### config.mk
export PLATFORM = ihp-sg13g2
export DESIGN_NAME = pixel_write_queue_flat
export DESIGN_NICKNAME = d
export VERILOG_FILES = /design/src/rtl/pixel_write_queue_if.sv /design/src/rtl/pixel_write_queue.sv /design/src/flat_wrapper.sv
export SDC_FILE = /design/constraint.sdc
export NUM_CORES = 1
export LEC_CHECK = 0
export ABC_CLOCK_PERIOD_IN_PS = 3300
export BUFFER_PORTS_ARGS = -buffer_cell sg13g2_buf_2
export CORE_MARGIN = 22
export CORE_UTILIZATION = 40
export DETAILED_ROUTE_END_ITERATION = 7
export GPL_ROUTABILITY_DRIVEN = 0
export PLACE_DENSITY_LB_ADDON = 0.25
export SLEW_MARGIN = 20
export SYNTH_ARGS = -nofsm -noshare
export SYNTH_HDL_FRONTEND = slang
export SYNTH_SLANG_ARGS = --single-unit
export TNS_END_PERCENT = 30
### constraint.sdc
create_clock -name clk_i -period 3.3 [get_ports clk_i]
set_clock_uncertainty 0.05 [all_clocks]
set_input_delay 0.33 -clock clk_i [delete_from_list [all_inputs] [get_ports clk_i]]
set_output_delay 0.33 -clock clk_i [all_outputs]
set_load 0.01 [all_outputs]
### src/rtl/pixel_write_queue_if.sv
// pixel_write_queue_if: rasterizer, clear-control and framebuffer-port signals of the pixel write queue
//   master: driver side (rasterizer, clear requester, memory arbiter)
//   slave : the queue itself (accepts pixels, issues framebuffer writes, reports status)
interface pixel_write_queue_if #(
    parameter int ADDR_W = 17,
    parameter int DATA_W = 4
);
    logic              fb_we;
    logic [9:0]        rast_x;
    logic [9:0]        rast_y;
    logic [DATA_W-1:0] fb_data;
    logic              in_ready;
    logic              clear_start;
    logic [DATA_W-1:0] clear_color;
    logic              clear_busy;
    logic              mem_grant;
    logic              mem_we;
    logic [ADDR_W-1:0] mem_addr;
    logic [DATA_W-1:0] mem_wdata;
    logic              overflow;
    logic [15:0]       drop_count;

    modport master (
        output fb_we, rast_x, rast_y, fb_data, clear_start, clear_color, mem_grant,
        input  in_ready, clear_busy, mem_we, mem_addr, mem_wdata, overflow, drop_count
    );

    modport slave (
        input  fb_we, rast_x, rast_y, fb_data, clear_start, clear_color, mem_grant,
        output in_ready, clear_busy, mem_we, mem_addr, mem_wdata, overflow, drop_count
    );
endinterface

### src/rtl/pixel_write_queue.sv
// pixel_write_queue: buffers rasterizer pixel writes, linearises their addresses and drains them into the
// framebuffer write port on granted cycles; also runs the flush-then-fill frame-clear sequence.
//   clk_i      : system clock, posedge
//   sreset_n_i : synchronous reset, active low
//   bus        : pixel input (fb_we/rast_x/rast_y/fb_data/in_ready), clear control
//                (clear_start/clear_color/clear_busy), framebuffer port (mem_grant/mem_we/mem_addr/mem_wdata),
//                status (overflow/drop_count)
module pixel_write_queue #(
    parameter int DEPTH     = 16,
    parameter int WIDTH_PX  = 320,
    parameter int HEIGHT_PX = 240,
    parameter int ADDR_W    = 17,
    parameter int DATA_W    = 4
) (
    input logic               clk_i,
    input logic               sreset_n_i,
    pixel_write_queue_if.slave bus
);
    localparam int PTR_W = $clog2(DEPTH);
    localparam int TOTAL = WIDTH_PX * HEIGHT_PX;
    localparam logic [PTR_W:0] DEPTH_C = (PTR_W + 1)'(DEPTH);

    typedef enum logic [1:0] {RUN, FLUSH, CLEAR} state_e;

    state_e            state_q, state_d;
    logic [ADDR_W-1:0] fifo_addr_q [DEPTH];
    logic [DATA_W-1:0] fifo_data_q [DEPTH];
    logic [PTR_W-1:0]  wr_ptr_q, rd_ptr_q;
    logic [PTR_W:0]    count_q, count_d;
    logic [ADDR_W-1:0] clr_addr_q, clr_addr_d, last_addr_q;
    logic [DATA_W-1:0] color_q, last_data_q;
    logic              overflow_q;
    logic [15:0]       drop_q;
    logic              in_range, in_ready, push, pop, empty, last_px;

    assign in_range = (32'(bus.rast_x) < 32'(WIDTH_PX)) && (32'(bus.rast_y) < 32'(HEIGHT_PX));
    assign empty    = count_q == '0;
    // No full bypass: a full queue refuses a push even when a pop happens on the same edge.
    assign in_ready = (state_q == RUN) && (count_q < DEPTH_C);
    assign push     = bus.fb_we && in_ready && in_range;
    assign pop      = (state_q != CLEAR) && bus.mem_grant && !empty;
    assign last_px  = clr_addr_q == ADDR_W'(TOTAL - 1);
    assign count_d  = count_q + (PTR_W + 1)'(push) - (PTR_W + 1)'(pop);

    always_comb begin
        state_d    = state_q;
        clr_addr_d = clr_addr_q;
        case (state_q)
            RUN:   state_d = bus.clear_start ? FLUSH : RUN;
            FLUSH: begin
                state_d    = empty ? CLEAR : FLUSH;
                clr_addr_d = '0;
            end
            CLEAR: if (bus.mem_grant) begin
                clr_addr_d = clr_addr_q + 1'b1;
                state_d    = last_px ? RUN : CLEAR;
            end
            default: state_d = RUN;
        endcase
    end

    // When nothing is queued the port shows the last written value rather than a stale FIFO slot.
    assign bus.mem_we     = (state_q == CLEAR) ? bus.mem_grant : pop;
    assign bus.mem_addr   = (state_q == CLEAR) ? clr_addr_q : empty ? last_addr_q : fifo_addr_q[rd_ptr_q];
    assign bus.mem_wdata  = (state_q == CLEAR) ? color_q    : empty ? last_data_q : fifo_data_q[rd_ptr_q];
    assign bus.in_ready   = in_ready;
    assign bus.clear_busy = state_q != RUN;
    assign bus.overflow   = overflow_q;
    assign bus.drop_count = drop_q;

    always_ff @(posedge clk_i) begin
        if (push) begin
            fifo_addr_q[wr_ptr_q] <= ADDR_W'(32'(bus.rast_x) + 32'(WIDTH_PX) * 32'(bus.rast_y));
            fifo_data_q[wr_ptr_q] <= bus.fb_data;
        end
    end

    always_ff @(posedge clk_i) begin
        if (!sreset_n_i) begin
            state_q     <= RUN;
            wr_ptr_q    <= '0;
            rd_ptr_q    <= '0;
            count_q     <= '0;
            clr_addr_q  <= '0;
            color_q     <= '0;
            last_addr_q <= '0;
            last_data_q <= '0;
            overflow_q  <= 1'b0;
            drop_q      <= '0;
        end else begin
            state_q    <= state_d;
            clr_addr_q <= clr_addr_d;
            count_q    <= count_d;
            if (push) wr_ptr_q <= wr_ptr_q + 1'b1;
            if (pop) rd_ptr_q <= rd_ptr_q + 1'b1;
            if (state_q == RUN && bus.clear_start) color_q <= bus.clear_color;
            if (bus.mem_we) begin
                last_addr_q <= bus.mem_addr;
                last_data_q <= bus.mem_wdata;
            end
            if (bus.fb_we && in_range && !in_ready) overflow_q <= 1'b1;
            if (bus.fb_we && !push && drop_q != 16'hFFFF) drop_q <= drop_q + 16'd1;
        end
    end
endmodule

### src/flat_wrapper.sv
// flat-port wrapper written by rule: the top's interface ports become plain ports
module pixel_write_queue_flat 
#(
    parameter int DEPTH     = 16,
    parameter int WIDTH_PX  = 320,
    parameter int HEIGHT_PX = 240,
    parameter int ADDR_W    = 17,
    parameter int DATA_W    = 4
)
  (clk_i, sreset_n_i, bus_fb_we, bus_rast_x, bus_rast_y, bus_fb_data, bus_clear_start, bus_clear_color, bus_mem_grant, bus_in_ready, bus_clear_busy, bus_mem_we, bus_mem_addr, bus_mem_wdata, bus_overflow, bus_drop_count);
  pixel_write_queue_if #(.ADDR_W(ADDR_W), .DATA_W(DATA_W)) bus_i ();
  input logic clk_i;
  input logic sreset_n_i;
  input wire logic [$bits(bus_i.fb_we)-1:0] bus_fb_we;
  input wire logic [$bits(bus_i.rast_x)-1:0] bus_rast_x;
  input wire logic [$bits(bus_i.rast_y)-1:0] bus_rast_y;
  input wire logic [$bits(bus_i.fb_data)-1:0] bus_fb_data;
  input wire logic [$bits(bus_i.clear_start)-1:0] bus_clear_start;
  input wire logic [$bits(bus_i.clear_color)-1:0] bus_clear_color;
  input wire logic [$bits(bus_i.mem_grant)-1:0] bus_mem_grant;
  output wire logic [$bits(bus_i.in_ready)-1:0] bus_in_ready;
  output wire logic [$bits(bus_i.clear_busy)-1:0] bus_clear_busy;
  output wire logic [$bits(bus_i.mem_we)-1:0] bus_mem_we;
  output wire logic [$bits(bus_i.mem_addr)-1:0] bus_mem_addr;
  output wire logic [$bits(bus_i.mem_wdata)-1:0] bus_mem_wdata;
  output wire logic [$bits(bus_i.overflow)-1:0] bus_overflow;
  output wire logic [$bits(bus_i.drop_count)-1:0] bus_drop_count;
  assign bus_i.fb_we = bus_fb_we;
  assign bus_i.rast_x = bus_rast_x;
  assign bus_i.rast_y = bus_rast_y;
  assign bus_i.fb_data = bus_fb_data;
  assign bus_i.clear_start = bus_clear_start;
  assign bus_i.clear_color = bus_clear_color;
  assign bus_i.mem_grant = bus_mem_grant;
  assign bus_in_ready = bus_i.in_ready;
  assign bus_clear_busy = bus_i.clear_busy;
  assign bus_mem_we = bus_i.mem_we;
  assign bus_mem_addr = bus_i.mem_addr;
  assign bus_mem_wdata = bus_i.mem_wdata;
  assign bus_overflow = bus_i.overflow;
  assign bus_drop_count = bus_i.drop_count;
  pixel_write_queue #(.DEPTH(DEPTH), .WIDTH_PX(WIDTH_PX), .HEIGHT_PX(HEIGHT_PX), .ADDR_W(ADDR_W), .DATA_W(DATA_W)) u_core (.clk_i(clk_i), .sreset_n_i(sreset_n_i), .bus(bus_i));
endmodule
==> impl_metrics.csv <==
group,metric,value,unit
outcome,run_status,"finished clean",
worst_setup_path,crit_path_top_delay_cell,"mux4_1",
clock_tree,cts_setup_buffers,0,
clock_tree,cts.sinks,414,
synth,ys.flop_type,"dfrbpq_1",
detailed_routing,drc,0,
power_and_ir_drop,power.density,299,mW/mm2
clock_tree,cts_hold_buf,0,
global_route,grt_max_degree,9,
timing,finalSetupViolCount,0,
flow_run,cap_violations,0,
synth,syn_inst,2098,
worst_setup_path,cp_top_family,"buffers and inverters",
finish,final_cells,2616,
worst_setup_path,cp.buffers_inverters,4,
timing,slew_violations,0,
finish,drive_gt1_share,6.50,%
placement,place_inst,2550,
global_route,antenna_found_initial,0,
clock_tree,ctsResizeCount,0,
finish,fin_nets,2646,
floorplan,die_area,0.132,mm2
timing,min_period_over_period,80.4,%
timing,setup_slack,645,ps
synth,synth_area_leaders,"dfrbpq_1, mux2_1, mux4_1",
floorplan,io_pins,74,
finish,final_core_util,45.5,%
global_route,grt_usage,7.66,%
finish,nFillCells,5796,
timing,max_clock_freq,377,MHz
synth,avgSynthCellArea,19.4,um2
hold_path,whs_path_depth,2,
synth,ys_seq_elements,414,
finish,seq_area,0.0203,mm2
worst_setup_path,crit_fanout,8,
finish,antenna_cells,0,
synth,synth.distinct_cells,40,
clock_tree,clkLatencyLatePin,290,ps
clock_tree,cts_buffer_depth,3,
detailed_routing,routed_wl,77900,um
placement,placed_cell_area,0.0431,mm2
finish,fin_area,0.0461,mm2
clock_tree,cts_tree,"done",
clock_tree,cts_made_buffers,61,
worst_setup_path,path_class,"reg -> out",
detailed_routing,wl_per_cell,29.8,um
floorplan,core_area,0.101,mm2
worst_setup_path,path_depth,10,
timing,rsz0062_at_grt,"false",
timing,final_hold_viol_count,0,
timing,finalSetupTns,0,ps
floorplan,die_width,363,um
floorplan,start_util,40.2,%
placement,portBuffers,73,
worst_setup_path,r2r_cells,9,
global_route,grt-ovfl-total,0,
power_and_ir_drop,p_leak,3700,nW
timing,hold_slack,192,ps
placement,dp_slack,627,ps
finish,syn2layout_area_growth,13.2,%
global_route,first_global_vias,16820,
synth,synth_top_area_share,49.8,%
worst_setup_path,ff2ff_setup_slack,1160,ps
synth,synth_top_area_cell,"dfrbpq_1",
placement,hpwl,60100,um
finish,multi_input_area,0.0171,mm2
power_and_ir_drop,vdd_drop_max,12400,uV
clock_tree,h-tree-depth,3,
synth,netlist_area,0.0407,mm2
worst_setup_path,cp.required,2920,ps
synth,yosysSeqAreaShare,49.8,%
worst_setup_path,cpPeakStageDelay,320,ps
timing,worstMarginPinSlew,665,ps
synth,ys_warn_count,1,
timing,drv_fanout,0,
worst_setup_path,startpoint_type,"flip-flop",
detailed_routing,antenna_violating_nets_post_route,0,
finish,layout_common_cells,"dfrbpq_1, tiehi, nand2_1",
worst_setup_path,path_cells,"buf_4, buf_2, buf_1, mux4_1, nand2_1, a21oi_1, a21oi_1, o21ai_1, a21o_1, buf_2",
clock_tree,root_buffer,"buf_16",
detailed_routing,routed-via-count,16122,
worst_setup_path,cp.arrival,2270,ps
worst_setup_path,endpoint_kind,"output pin",
global_route,grt_pass1_wl,119000,um
floorplan,die-height,363,um
power_and_ir_drop,finalPower,13.8,mW
detailed_routing,drtPass1Iterations,5,
detailed_routing,drt_iter0_markers,753,
timing,layout_min_cycle_time,2650,ps
floorplan,rows,84,
detailed_routing,via_per_inst,6.16,
timing,maxSlewHeadroom,73.5,%
clock_tree,path_clk_slew,20,ps
hold_path,min_path_type,"in -> reg",
floorplan,taps,0,
-- logic make-up after synthesis --
kind of cell / share of synthesized area (%)
compound gates: 8.03
other cells: 0.0178
simple gates: 14.2
buf+inv: 8.09
mux: 17.8
flops: 49.8
xor+xnor: 2.00
-- final cells by class --
type                       instances  area share (%)
timing repair buffer             312            5.40
multi-input combinational       1370            37.1
tie                              414            6.52
clock buffer                      65            6.40
sequential                       414            44.0
clock inverter                     1          0.0158
inverter                          40           0.500
-- final timing paths --
kind | from | end
min | bus_fb_data[1] | u_core.fifo_data_q[15][1]
max reg2reg | u_core.state_q[1] | u_core.fifo_addr_q[5][11]
max | flip-flop | bus_mem_addr[7]
min reg2reg | u_core.fifo_addr_q[10][10] | u_core.fifo_addr_q[10][10]
-- layer usage --
metal	global-route usage, %	wire [um]
Metal2	18.4	40400
Metal3	12.7	36000
Metal4	0.0129	1490
Metal5	0	17
-- synthesized netlist by cell type, types with 32 or more instances --
library cell,n
mux4_1,95
buf_2,96
buf_4,47
a21oi_1,69
nand2_1,248
buf_1,98
o21ai_1,184
nand4_1,64
mux2_1,200
dfrbpq_1,414
nor2_1,150
a21o_1,43
and2_1,32
nand3_1,72
inv_1,35
-- flip-flops by register name (all words and copies together) (netlist names), 4 cells and up, named ones only --
name and flops:
u_core.bus.drop_count 16, u_core.clr_addr_q 17, u_core.color_q 4, u_core.count_q 5
u_core.fifo_addr_q 272, u_core.fifo_data_q 64, u_core.last_addr_q 17, u_core.last_data_q 4
u_core.rd_ptr_q 4, u_core.wr_ptr_q 4
-- worst register-to-register path: cells and delay by family (launching register included) --
kind	cells	stage delay, ps
flops	1	220
simple gates	7	1310
buf+inv	1	310
compound gates	1	110
-- where the power goes --
part,internal (mW),total (mW),switching [mW]
Combinational,0.862,2.12,1.26
Sequential,7.17,7.29,0.118
Clock,2.86,4.36,1.49
Note: power is estimated with default switching activity, not from simulation.
